**src/rtl/mac_result_drain.sv**
```systemverilog
// Samples the MAC accumulator once per programmable window, rounds/saturates
// each sample to OUT_W bits and queues it in a small FIFO with a valid/ready port.
module mac_result_drain #(
    parameter int IN_W  = 25,
    parameter int OUT_W = 16,
    parameter int SHIFT = 8,
    parameter int DEPTH = 4
) (
    input  logic                     clk,
    input  logic                     reset,
    input  logic [IN_W-1:0]          mac_in,
    input  logic [7:0]               acc_len,
    input  logic                     start,
    input  logic                     stop,
    output logic [OUT_W-1:0]         out_data,
    output logic                     out_valid,
    input  logic                     out_ready,
    output logic [$clog2(DEPTH):0]   level,
    output logic                     busy,
    output logic                     sat_flag,
    output logic                     overflow
);

    localparam int AW = $clog2(DEPTH);

    // Handshake: a word transfers on any rising edge where out_valid && out_ready;
    // out_valid is purely registered FIFO state and never looks at out_ready.

    typedef enum logic {
        IDLE = 1'b0,
        RUN  = 1'b1
    } state_t;

    state_t     state_q, state_d;
    logic [7:0] len_q, len_d;
    logic [7:0] cnt_q, cnt_d;
    logic       capture;

    always_ff @(posedge clk or negedge reset) begin
        if (!reset) begin
            state_q <= IDLE;
            len_q   <= '0;
            cnt_q   <= '0;
        end else begin
            state_q <= state_d;
            len_q   <= len_d;
            cnt_q   <= cnt_d;
        end
    end

    // stop overrides start; a capture due in the stop cycle still happens.
    always_comb begin
        state_d = state_q;
        len_d   = len_q;
        cnt_d   = cnt_q;
        capture = 1'b0;
        case (state_q)
            IDLE: begin
                if (start && !stop) begin
                    state_d = RUN;
                    len_d   = acc_len;
                    cnt_d   = acc_len - 8'd1;
                end
            end
            RUN: begin
                if (start && !stop) begin
                    len_d = acc_len;
                    cnt_d = acc_len - 8'd1;
                end else if (len_q != 8'd0 && cnt_q == 8'd0) begin
                    capture = 1'b1;
                    cnt_d   = len_q - 8'd1;
                end else begin
                    cnt_d = cnt_q - 8'd1;
                end
                if (stop) begin
                    state_d = IDLE;
                end
            end
            default: state_d = IDLE;
        endcase
    end

    assign busy = (state_q == RUN);

    // Round half up in IN_W+1 bits so the carry out of the add is kept.
    localparam logic [IN_W:0] HALF = {{IN_W{1'b0}}, 1'b1} << (SHIFT - 1);
    localparam logic [IN_W:0] MAXV = {{(IN_W + 1 - OUT_W){1'b0}}, {OUT_W{1'b1}}};

    logic [IN_W:0]      rounded;
    logic               sat;
    logic [OUT_W-1:0]   push_val;

    assign rounded  = ({1'b0, mac_in} + HALF) >> SHIFT;
    assign sat      = (rounded > MAXV);
    assign push_val = sat ? {OUT_W{1'b1}} : rounded[OUT_W-1:0];

    logic [OUT_W-1:0] mem_q [DEPTH];
    logic [AW-1:0]    wr_q, wr_d;
    logic [AW-1:0]    rd_q, rd_d;
    logic [AW:0]      level_q, level_d;
    logic             sat_q, sat_d;
    logic             ovf_q, ovf_d;
    logic             full, pop, push;

    assign out_valid = (level_q != '0);
    assign full      = (level_q == (AW + 1)'(DEPTH));
    assign pop       = out_valid && out_ready;
    // A full FIFO still accepts a push when the head leaves in the same cycle.
    assign push      = capture && (!full || pop);

    always_comb begin
        wr_d    = wr_q;
        rd_d    = rd_q;
        level_d = level_q;
        sat_d   = sat_q;
        ovf_d   = ovf_q;
        if (push) begin
            wr_d = wr_q + AW'(1);
        end
        if (pop) begin
            rd_d = rd_q + AW'(1);
        end
        if (push && !pop) begin
            level_d = level_q + (AW + 1)'(1);
        end else if (pop && !push) begin
            level_d = level_q - (AW + 1)'(1);
        end
        if (capture && sat) begin
            sat_d = 1'b1;
        end
        if (capture && !push) begin
            ovf_d = 1'b1;
        end
    end

    always_ff @(posedge clk or negedge reset) begin
        if (!reset) begin
            for (int i = 0; i < DEPTH; i++) begin
                mem_q[i] <= '0;
            end
            wr_q    <= '0;
            rd_q    <= '0;
            level_q <= '0;
            sat_q   <= 1'b0;
            ovf_q   <= 1'b0;
        end else begin
            if (push) begin
                mem_q[wr_q] <= push_val;
            end
            wr_q    <= wr_d;
            rd_q    <= rd_d;
            level_q <= level_d;
            sat_q   <= sat_d;
            ovf_q   <= ovf_d;
        end
    end

    assign out_data = mem_q[rd_q];
    assign level    = level_q;
    assign sat_flag = sat_q;
    assign overflow = ovf_q;

endmodule
```
**config.mk**
```make
export PLATFORM = asap7
export DESIGN_NAME = mac_result_drain
export DESIGN_NICKNAME = d
export VERILOG_FILES = /design/src/rtl/mac_result_drain.sv
export SDC_FILE = /design/constraint.sdc
export NUM_CORES = 1
export LEC_CHECK = 0
export ABC_AREA = 1
export BUFFER_PORTS_ARGS = -buffer_cell BUFx4_ASAP7_75t_R
export CAP_MARGIN = 20
export CORE_AREA = 2 2 16.1 12.8
export CORNER = TC
export CTS_CLUSTER_DIAMETER = 10
export CTS_CLUSTER_SIZE = 25
export DETAILED_ROUTE_END_ITERATION = 6
export DIE_AREA = 0 0 18.1 14.8
export HOLD_SLACK_MARGIN = 15.0
export PLACE_DENSITY = 0.86
export SYNTH_ARGS = -nofsm -noshare
export SYNTH_HDL_FRONTEND = slang
export SYNTH_SLANG_ARGS = --single-unit
```
**constraint.sdc**
```tcl
# times in ps, capacitances in fF
create_clock -name clk -period 500 [get_ports clk]
set_input_delay 25 -clock clk [delete_from_list [all_inputs] [get_ports clk]]
set_output_delay 25 -clock clk [all_outputs]
set_load 0.5 [all_outputs]
```
==> flow_summary.json, run 1 <==
{
  "final.fill_count": 707,
  "syn_inst": 566,
  "fin_nets": 772,
  "post-synth-top-area-cell": "DFFASRHQNx1_ASAP7_75t_R",
  "number_of_global_route_vias_before_repair": 5388,
  "endpoint_kind": "register",
  "maximum_number_of_pins_on_one_net_before_global_route_repair": 89,
  "start_util_pct": 54.5,
  "hold_class": "input pin to register",
  "dpl.hpwl_mm": 1.13,
  "clock-root-buffer": "BUFx4_ASAP7_75t_R",
  "detail_route.drc_violations": 0,
  "layout.cells.most_common_list": "AO21x1_ASAP7_75t_R, DFFASRHQNx1_ASAP7_75t_R, TIEHIx1_ASAP7_75t_R",
  "grt_overflow_total": 0,
  "yosysUniqueCellTypes": 32,
  "fmax_mhz": 2560,
  "timing.slew.headroom_pct": 18.4,
  "routed.top_layer": "M5",
  "routed_wl_mm": 1.61,
  "ctsHtreeMaxLevel": 3,
  "cts_inserted_buffers": 9,
  "detail_route.wl_per_cell_um": 1.97,
  "synth.top_cells.by_area": "DFFASRHQNx1_ASAP7_75t_R, AO21x1_ASAP7_75t_R, OAI21x1_ASAP7_75t_R",
  "worst_hold_path.endpoint": "cnt_q[7]",
  "fin_skew_ps": 5.22,
  "avgViaCountPerCell": 7.11,
  "worstReg2RegStart": "len_q[1]",
  "power.density_nw_per_um2": 8810,
  "worstRegToRegCells": 9,
  "port_buffers": 53,
  "reg2reg_to": "mem_q[7]",
  "worstPathMaxFanout": 35,
  "power_leakage_nw": 66.6,
  "numClockSinks": 90,
  "detail_route.iter0.violations": 139,
  "final_slew_viol_count": 0,
  "leading_cell_type_in_the_layout_fill_and_taps_excluded": "AO21x1_ASAP7_75t_R",
  "cp.required_ps": 546,
  "layout-drive-gt1-share_pct": 23.1,
  "timing_worst_slew_pin_value_ps": 261,
  "grt_usage_pct": 7.58,
  "detailroute.via_count": 5811,
  "post_syn_area_um2": 80.6,
  "routed-wl-m3_um": 781,
  "antenna-diode-count": 0,
  "drt-m2-wl_um": 587,
  "setup_total_negative_slack_ps": 0,
  "drt_pass1_iterations": 3,
  "die_h_um": 14.8,
  "hold_start": "acc_len[7]",
  "status": "finished, final reports clean",
  "setup.reg_to_reg.worst_slack_ps": 110,
  "detailroute.wirelength.m4_um": 203,
  "peakVddDrop_mv": 3.04,
  "area_growth_syn_to_layout_pct": 17.5,
  "crit_path_start_kind": "register",
  "clk_path_buf_depth": 2,
  "std_cell_rows": 39,
  "max_cap_violation_count": 0,
  "wire_length_of_the_first_global_routing_pass_mm": 2.66,
  "timing.setup.critical_path_class": "register to register",
  "postCtsSetupRepairBufs": 0,
  "worst_skew_pair.late_latency_ps": 67,
  "fin_crit_sh_pct": 78.1,
  "syn_avg_cell_area_um2": 0.142,
  "part_of_the_yosys_area_used_for_sequential_elements_pct": 42.3,
  "finalSetupViolCount": 0,
  "synth.top_cell.area_share_pct": 42.3,
  "timing_hold_violations_final": 0,
  "design.core.area_um2": 148,
  "die_w_um": 18.1,
  "synthesis_warnings": 1,
  "floorplan.io_pins": 61,
  "post-place-cells": 766,
  "die_area_um2": 268,
  "final_period_minus_worst_setup_slack_ps": 390,
  "clk_transition_reported_paths_ps": 29,
  "tritoncts_clock_tree": "built",
  "timing.hold.worst_path_depth": 5,
  "drtAntennaViolNets": 0,
  "rsz0062_at_grt": "false",
  "worstPathArrival_ps": 436,
  "gp_congestion": 0.575,
  "ys_seq_elements": 90,
  "layoutNonFillerInstCount": 817
}
## flip-flops by register name (all words and copies together), names as in the netlist
signal,count
busy,1
cnt_q,8
len_q,8
level,3
mem_q,64
overflow,1
rd_q,2
sat_flag,1
wr_q,2
## kinds of logic (layout without fill, tap and decap cells)
logic type | Yosys count | count (layout) | share of synthesized area, %
DFF | 90 | 90 | 42.3
and+or+nand+nor | 133 | 133 | 16.9
other | 1 | 90 | 0.0542
AOI/OAI and AO/OA | 244 | 244 | 30.9
xor gates and xnor gates | 18 | 18 | 3.58
buffers and inverters | 80 | 164 | 6.29
## per-layer routing
layer / GRT usage (%) / up-vias
M7: 0 / -
M6: 0 / 0
M5: 1.67 / 0
M4: 2.58 / 35
M3: 14.9 / 429
M2: 17.8 / 3211
M1: - / 2136
## layout make-up
class,count,area [um2],share of cell area (%)
inverter,51,2.25,2.37
clock buffer,12,1.47,1.55
tap,78,2.27,2.40
sequential,90,34.1,36.0
multi-input combinational,395,41.4,43.7
timing repair buffer,97,8.75,9.23
tie,90,3.94,4.15
clock inverter,4,0.583,0.615
## repair_timing
item / CTS / global route
endpoints found under the hold margin: 126 / 3
gates resized for setup: 0 / 0
hold buffers: 33 / 2
## Yosys cell counts, drive strengths merged
cell,n
INV,51
NAND3,4
NAND2,55
XNOR2,5
AO21,127
XOR2,13
OAI22,2
NOR3,2
OAI21,77
OR3,5
AO221,1
DFFASRHQN,90
BUF,29
AOI21,27
AND2,9
NOR2,46
AOI22,4
AO32,1
AND3,8
OR2,4
OA21,5
TIEHI,1
## power breakdown
part,internal [W],switching [W],leakage [nW]
logic,0.000202,0.000208,47.1
registers,0.000257,0.0000331,17.2
clock network,0.0000587,0.0000758,2.31
total,0.000518,0.000317,66.6
## how the worst max path moves through the flow
stage	startpoint	to	slack, ps	cells after the start
2_1_floorplan	len_q[2]	mem_q[56]	174	11
3_3_place_gp	len_q[2]	mem_q[7]	124	9
3_5_place_dp	len_q[2]	mem_q[43]	121	9
4_1_cts	len_q[2]	mem_q[7]	117	9
5_1_grt	len_q[1]	mem_q[33]	98	9
6_report	len_q[1]	mem_q[7]	110	9
## worst max-delay path: stages (launching register included)
cell	delay, ps
DFFASRHQNx1_ASAP7_75t_R	86
NAND2x2_ASAP7_75t_R	27
NOR2x2_ASAP7_75t_R	15
AND2x4_ASAP7_75t_R	22
NOR2x2_ASAP7_75t_R	28
NAND2x2_ASAP7_75t_R	25
NOR2x2_ASAP7_75t_R	21
AND2x4_ASAP7_75t_R	51
NAND2x2_ASAP7_75t_R	59
OAI21x1_ASAP7_75t_R	28
## through the flow
stage | hold slack (ps) | setup WS (ps) | total power, W | util, % | instance area, um2
floorplan | 3.84 | 174 | 0.000604 | - | 84.5
global placement | 55.7 | 124 | 0.000698 | 61.0 | 90.2
detailed placement | 56.5 | 121 | 0.000704 | 61.0 | 90.2
CTS | 15.6 | 117 | 0.000838 | 64.0 | 94.6
global route | 15.3 | 97.6 | 0.000868 | 64.1 | 94.8
finish | 17.4 | 110 | 0.000835 | 64.1 | 94.8
(Power assumes the default switching activity.)
==> run 2: changes to the inputs <==
==> config.mk (replaced) <==
export PLATFORM = asap7
export DESIGN_NAME = mac_result_drain
export DESIGN_NICKNAME = d
export VERILOG_FILES = /design/src/rtl/mac_result_drain.sv
export SDC_FILE = /design/constraint.sdc
export NUM_CORES = 1
export LEC_CHECK = 0
export ABC_AREA = 0
export BUFFER_PORTS_ARGS = -buffer_cell BUFx4_ASAP7_75t_R
export CAP_MARGIN = 20
export CORE_AREA = 2 2 16.2 12.9
export CORNER = TC
export CTS_CLUSTER_DIAMETER = 10
export CTS_CLUSTER_SIZE = 25
export DETAILED_ROUTE_END_ITERATION = 6
export DIE_AREA = 0 0 18.2 14.9
export HOLD_SLACK_MARGIN = 15.0
export PLACE_DENSITY = 0.87
export SYNTH_ARGS = -nofsm -noshare
export SYNTH_HDL_FRONTEND = slang
export SYNTH_SLANG_ARGS = --single-unit
==> constraint.sdc (replaced) <==
# times in ps, capacitances in fF
create_clock -name clk -period 320 [get_ports clk]
set_input_delay 16 -clock clk [delete_from_list [all_inputs] [get_ports clk]]
set_output_delay 16 -clock clk [all_outputs]
set_load 0.5 [all_outputs]
==> run 2 against run 1 <==
  * Register-to-register slack got worse by 100 ps
  * Synthesized area decreased by 1.2%
  * Clock power increased by 51%
  * Combinational power increased by 18%
  * Highest routed layer unchanged
  * Global-route usage decreased by 0.36 points
  * Core utilization decreased by 0.15 points
  * Sequential cell count unchanged
  * Critical path type is now register to output pin
  * Via count increased by 1.8%
  * Critical path depth decreased by 4
==> flow_summary.json, run 2 <==
{
  "clk_path_buf_depth": 2,
  "design_power_total_w": 0.00104,
  "grt_usage_pct": 7.22,
  "rsz0062_at_grt": "false",
  "power_leakage_nw": 71.0,
  "power.density_nw_per_um2": 10900,
  "top_register": "mem_q",
  "synth_comb_area_leader": "compound AO/OA/AOI/OAI gates",
  "routed_wl_mm": 1.61,
  "design.core.area_um2": 149,
  "setup_total_negative_slack_ps": 0,
  "layout.cells.most_common_list": "NAND2x1_ASAP7_75t_R, DFFASRHQNx1_ASAP7_75t_R, TIEHIx1_ASAP7_75t_R",
  "fin_skew_ps": 4.04,
  "std_cell_rows": 39,
  "final_period_minus_worst_setup_slack_ps": 312,
  "yosysUniqueCellTypes": 40,
  "floorplan.io_pins": 61,
  "fmax_mhz": 3210,
  "synth_async_sr_flop_share_pct": 100,
  "worstPathCellList": "BUFx10 -> NAND2x1 -> OA211x2 -> AO21x1 -> BUFx4",
  "status": "finished, final reports clean",
  "worst_skew_pair.late_latency_ps": 66,
  "parity_gate_share_of_the_synthesized_area_counting_xor_and_xnor_cells_pct": 4.25,
  "post-synth-top-area-cell": "DFFASRHQNx1_ASAP7_75t_R",
  "layout-drive-gt1-share_pct": 38.7,
  "port_buffers": 53,
  "finalSetupViolCount": 0,
  "timing_hold_violations_final": 0,
  "crit_path_start_kind": "register",
  "worstPathArrival_ps": 296,
  "drt_pass1_iterations": 4,
  "detailroute.via_count": 5913,
  "wire_length_of_the_first_global_routing_pass_mm": 2.59,
  "timing.slew.headroom_pct": 54.7,
  "fin_crit_sh_pct": 97.4,
  "maximum_number_of_pins_on_one_net_before_global_route_repair": 71,
  "drtAntennaViolNets": 0,
  "numClockSinks": 90,
  "clock-root-buffer": "BUFx4_ASAP7_75t_R",
  "die_h_um": 14.9,
  "peakVddDrop_mv": 4.36,
  "timing.setup.critical_path_class": "register to output pin",
  "yosys.area_share.simple_pct": 22.4,
  "synth.top_cells.by_area": "DFFASRHQNx1_ASAP7_75t_R, OA21x2_ASAP7_75t_R, NAND2x1_ASAP7_75t_R",
  "part_of_the_yosys_area_used_for_sequential_elements_pct": 42.8,
  "gp_congestion": 0.561,
  "synth_adder_area_share_pct": 0,
  "cp.required_ps": 304,
  "detailroute.wirelength.m4_um": 215,
  "critical-path-max-stage-delay_ps": 67,
  "endpoint_kind": "output pin",
  "ctsHtreeMaxLevel": 3,
  "detail_route.drc_violations": 0,
  "detail_route.wl_per_cell_um": 1.92,
  "clk_transition_reported_paths_ps": 27,
  "synth.top_cell.area_share_pct": 42.8,
  "antenna-diode-count": 0,
  "layout_top_registers": "mem_q x64, cnt_q x8, len_q x8",
  "start_util_pct": 53.5,
  "syn_inst": 565,
  "largest_reg_flops": 64,
  "post_syn_area_um2": 79.7,
  "area_growth_syn_to_layout_pct": 19.6,
  "ys_seq_elements": 90,
  "fin_nets": 793,
  "synth_compound_area_share_pct": 22.8,
  "leading_cell_type_in_the_layout_fill_and_taps_excluded": "NAND2x1_ASAP7_75t_R",
  "avgViaCountPerCell": 7.06,
  "number_of_global_route_vias_before_repair": 5263,
  "dpl.hpwl_mm": 1.12,
  "routed-wl-m3_um": 753,
  "detail_route.iter0.violations": 94,
  "max_cap_violation_count": 0,
  "dominant_cell_by_count_in_the_synthesized_netlist": "NAND2x1_ASAP7_75t_R",
  "synthTopCellsByCount": "NAND2x1_ASAP7_75t_R, DFFASRHQNx1_ASAP7_75t_R, OA21x2_ASAP7_75t_R",
  "tritoncts_clock_tree": "built",
  "cts_inserted_buffers": 9,
  "die_area_um2": 271,
  "synthesis_warnings": 1,
  "synth_top_flop_cell": "DFFASRHQNx1_ASAP7_75t_R",
  "timing_worst_slew_pin_value_ps": 145,
  "grt_overflow_total": 0,
  "final_slew_viol_count": 0,
  "syn_avg_cell_area_um2": 0.141,
  "die_w_um": 18.2,
  "worstPathMaxFanout": 50,
  "worst_path_max_delay_cell": "DFFASRHQNx1_ASAP7_75t_R",
  "drt-m2-wl_um": 604,
  "hold_class": "input pin to register"
}
run 2: cell families after synthesis:
kind of cell           Yosys count
AO/OA/AOI/OAI                  177
AND/OR/NAND/NOR                190
other                            1
flip-flops                      90
buffers and inverters           86
XOR/XNOR                        21
run 2: path summary, 6_finish.rpt:
kind	start	end	slack, ps	cells after the start
worst min-delay path	mac_in[16]	mem_q[8]	22	5
min in group asynchronous	reset	mem_q[56]	34	6
worst min register to register	sat_flag	sat_flag	66	2
max in group asynchronous	reset	mem_q[3]	230	6
worst max-delay path	rd_q[0]	out_data[14]	8	5
worst max register to register	len_q[4]	mem_q[13]	9	6
run 2: what timing repair did:
action / in CTS / in global routing
hold endpoints to repair: 122 / 5
setup buffers: 0 / 3
endpoints found under the setup margin: 0 / 6
hold buffers: 37 / 4
run 2: routing by layer:
metal / up-vias / share of wire (%) / global-route usage (%)
M4: 42 / 13 / 2.60
M5: 0 / 2.4 / 1.51
M3: 448 / 47 / 13.3
M7: - / 0 / 0
M2: 3234 / 37 / 18.1
M6: 0 / 0 / 0
M1: 2189 / - / -
run 2: cell type report:
cell class                 instances  area [um2]
multi-input combinational        388        39.4
timing repair buffer             124        11.6
sequential                        90        34.1
clock inverter                     3       0.248
inverter                          52        2.29
tie                               90        3.94
clock buffer                      13        1.47
tap                               78        2.27
fill                             717        53.7
run 2: where the power goes:
group | total [W] | internal [W] | switching [W]
Clock | 0.000202 | 0.0000871 | 0.000115
Sequential | 0.000348 | 0.000323 | 0.0000254
Combinational | 0.000487 | 0.000274 | 0.000212
run 2: critical path, delay by kind of cell, from the launching register on:
kind            cells  cell delay (ps)
compound gates      2               62
buf+inv             2               65
flops               1               67
simple gates        1               15
run 2: through the flow:
stage               hold slack [ps]  utilization, %  std cells  area (um2)  worst slack (ps)
finish                         22.2            64.0        838        95.3              8.33
global placement               51.7            60.5        778        90.1              17.8
CTS                            15.0            63.5        831        94.7              9.89
detailed placement             51.9            60.5        778        90.1              15.5
floorplan                     -5.16               -        654        83.6              28.8
global route                   20.1            64.0        838        95.3              3.55
==> run 3: changes to the inputs <==
--- a/config.mk
+++ b/config.mk
@@ -8,14 +8,16 @@
 export ABC_AREA = 0
 export BUFFER_PORTS_ARGS = -buffer_cell BUFx4_ASAP7_75t_R
 export CAP_MARGIN = 20
-export CORE_AREA = 2 2 16.2 12.9
+export CELL_PAD_IN_SITES_DETAIL_PLACEMENT = 0
+export CELL_PAD_IN_SITES_GLOBAL_PLACEMENT = 1
+export CORE_AREA = 2 2 17.7 14
 export CORNER = TC
 export CTS_CLUSTER_DIAMETER = 10
 export CTS_CLUSTER_SIZE = 25
 export DETAILED_ROUTE_END_ITERATION = 6
-export DIE_AREA = 0 0 18.2 14.9
+export DIE_AREA = 0 0 19.7 16
 export HOLD_SLACK_MARGIN = 15.0
-export PLACE_DENSITY = 0.87
+export PLACE_DENSITY_LB_ADDON = 0.2
 export SYNTH_ARGS = -nofsm -noshare
 export SYNTH_HDL_FRONTEND = slang
 export SYNTH_SLANG_ARGS = --single-unit
==> run 3 against run 2 <==
  * Combinational power about the same
  * Sequential cell count unchanged
  * Sequential share of layout area increased by 0.29 points
  * Power decreased by 2.5%
  * Sequential power about the same
  * Register-to-register slack about the same
  * Maximum frequency increased by 0.27%
  * Critical endpoint is now mem_q[9]
  * Clock power decreased by 12%
  * Worst setup slack improved by 0.83 ps
  * Via count decreased by 3.5%
  * Critical path type is now register to register
  * First-iteration DRC count increased by 33%
  * Global-route usage decreased by 0.94 points
==> flow_summary.json, run 3 (synthesis gave the netlist of run 2 again) <==
{
  "timing.slew.headroom_pct": 39.4,
  "fmax_mhz": 3220,
  "clk_path_buf_depth": 2,
  "layout.cells.most_common_list": "NAND2x1_ASAP7_75t_R, DFFASRHQNx1_ASAP7_75t_R, TIEHIx1_ASAP7_75t_R",
  "fin_nets": 787,
  "maximum_number_of_pins_on_one_net_before_global_route_repair": 67,
  "final_slew_viol_count": 0,
  "design.core.area_um2": 181,
  "timing_worst_slew_pin_value_ps": 194,
  "area_of_combinational_cells_with_multiple_inputs_um2": 39.4,
  "power.density_nw_per_um2": 10700,
  "power_leakage_nw": 69.5,
  "die_h_um": 16,
  "ctsHtreeMaxLevel": 3,
  "setup_total_negative_slack_ps": 0,
  "fin_crit_sh_pct": 97.1,
  "die_w_um": 19.7,
  "hold_class": "input pin to register",
  "rsz0062_at_grt": "false",
  "clock_power_share_pct": 17.6,
  "timing.setup.critical_path_class": "register to register",
  "detail_route.wl_per_cell_um": 1.94,
  "cts_inserted_buffers": 9,
  "worstPathArrival_ps": 358,
  "detail_route.drc_violations": 0,
  "number_of_global_route_vias_before_repair": 5190,
  "seqCellArea_um2": 34.1,
  "grt_overflow_total": 0,
  "detailroute.via_count": 5708,
  "grt_usage_pct": 6.28,
  "netSwitchingPower_w": 0.000338,
  "top_register": "mem_q",
  "power.share.combinational_pct": 48.1,
  "detail_route.iter0.violations": 125,
  "std_cell_rows": 43,
  "antenna-diode-count": 0,
  "layout-drive-gt1-share_pct": 37.9,
  "wire_length_of_the_first_global_routing_pass_mm": 2.62,
  "swShare_pct": 33.4,
  "cp.required_ps": 367,
  "avgViaCountPerCell": 6.83,
  "endpoint_kind": "register",
  "area_growth_syn_to_layout_pct": 18.6,
  "routed_wl_mm": 1.63,
  "internal_power_w": 0.000673,
  "fin_skew_ps": 4.36,
  "tritoncts_clock_tree": "built",
  "floorplan.io_pins": 61,
  "power.share.sequential_pct": 34.3,
  "final_period_minus_worst_setup_slack_ps": 311,
  "largest_reg_flops": 64,
  "layout_top_registers": "mem_q x64, cnt_q x8, len_q x8",
  "numClockSinks": 90,
  "port_buffers": 53,
  "die_area_um2": 315,
  "worstPathMaxFanout": 32,
  "drtAntennaViolNets": 0,
  "peakVddDrop_mv": 10.5,
  "max_cap_violation_count": 0,
  "drt_pass1_iterations": 3,
  "gp_congestion": 0.525,
  "worst_skew_pair.late_latency_ps": 65,
  "dpl.hpwl_mm": 1.10,
  "status": "finished, final reports clean",
  "clock-root-buffer": "BUFx4_ASAP7_75t_R",
  "final.fill_count": 984,
  "crit_path_start_kind": "register",
  "finalSetupViolCount": 0,
  "design_power_total_w": 0.00101,
  "timing_hold_violations_final": 0,
  "leading_cell_type_in_the_layout_fill_and_taps_excluded": "NAND2x1_ASAP7_75t_R",
  "clk_transition_reported_paths_ps": 24,
  "start_util_pct": 44.0
}
## run 3: cell types whose count changed in the layout (fill, tap and decap cells not counted), sizes merged
cell / before / now
INV: 55 / 52
BUF: 137 / 130
## run 3: power groups by stage
stage / clock [W] / combinational, W / sequential [W]
2_1_floorplan: 0 / 0.000322 / 0.000361
3_3_place_gp: 0 / 0.000477 / 0.000355
3_5_place_dp: 0 / 0.000480 / 0.000355
4_1_cts: 0.000182 / 0.000490 / 0.000346
5_1_grt: 0.000192 / 0.000516 / 0.000349
6_report: 0.000178 / 0.000486 / 0.000347
## run 3: metrics by stage
step | instance area (um2) | util [%] | worst slack, ps | hold slack [ps] | std cells
6_report | 94.5 | 52.2 | 9.16 | 20.5 | 836
3_3_place_gp | 90.1 | 49.7 | 16.2 | 52.1 | 784
3_5_place_dp | 90.1 | 49.7 | 14.8 | 52.4 | 784
2_1_floorplan | 83.6 | - | 28.8 | -5.16 | 654
4_1_cts | 94.1 | 51.9 | 2.78 | 15.3 | 832
5_1_grt | 94.5 | 52.2 | 0.180 | 15.5 | 836
## run 3: final timing paths
check                      startpoint   endpoint  slack, ps  depth (start not counted)
setup / recovery             cnt_q[7]   mem_q[9]          9                          6
hold / removal             acc_len[4]   len_q[4]         21                          4
setup reg to reg             cnt_q[7]   mem_q[9]          9                          6
hold reg to reg              sat_flag   sat_flag         67                          2
max in group asynchronous       reset   len_q[7]        187                          5
min in group asynchronous       reset  mem_q[20]         24                          4
## run 3: metal layers
layer / track usage, % / vias up / wire length [um]
M7: 0 / - / 0
M2: 15.6 / 3206 / 708
M3: 11.4 / 293 / 732
M5: 1.58 / 0 / 42
M1: - / 2174 / -
M6: 0 / 0 / 0
M4: 2.17 / 35 / 143
## run 3: final cells by class
cell class | instances | area share [%]
multi-input cells | 388 | 41.6
flip-flops and latches | 90 | 36.1
repair buffers | 118 | 11.6
tie cells | 90 | 4.16
well taps | 86 | 2.65
inverters | 52 | 2.42
clock buffers | 12 | 1.45
## run 3: timing repair
action | CTS | global route
gates resized for setup | 0 | 4
hold endpoints to repair | 118 | 1
setup buffers | 0 | 3
hold buffers | 36 | 1
endpoints found under the setup margin | 0 | 43
## run 3: critical path, stage by stage, from the launching register on
cell and delay, ps:
DFFASRHQNx1_ASAP7_75t_R 65, AND4x1_ASAP7_75t_R 53, NAND2x2_ASAP7_75t_R 30, OR5x1_ASAP7_75t_R 54
BUFx6f_ASAP7_75t_R 34, NAND2x1_ASAP7_75t_R 21, OA21x2_ASAP7_75t_R 24
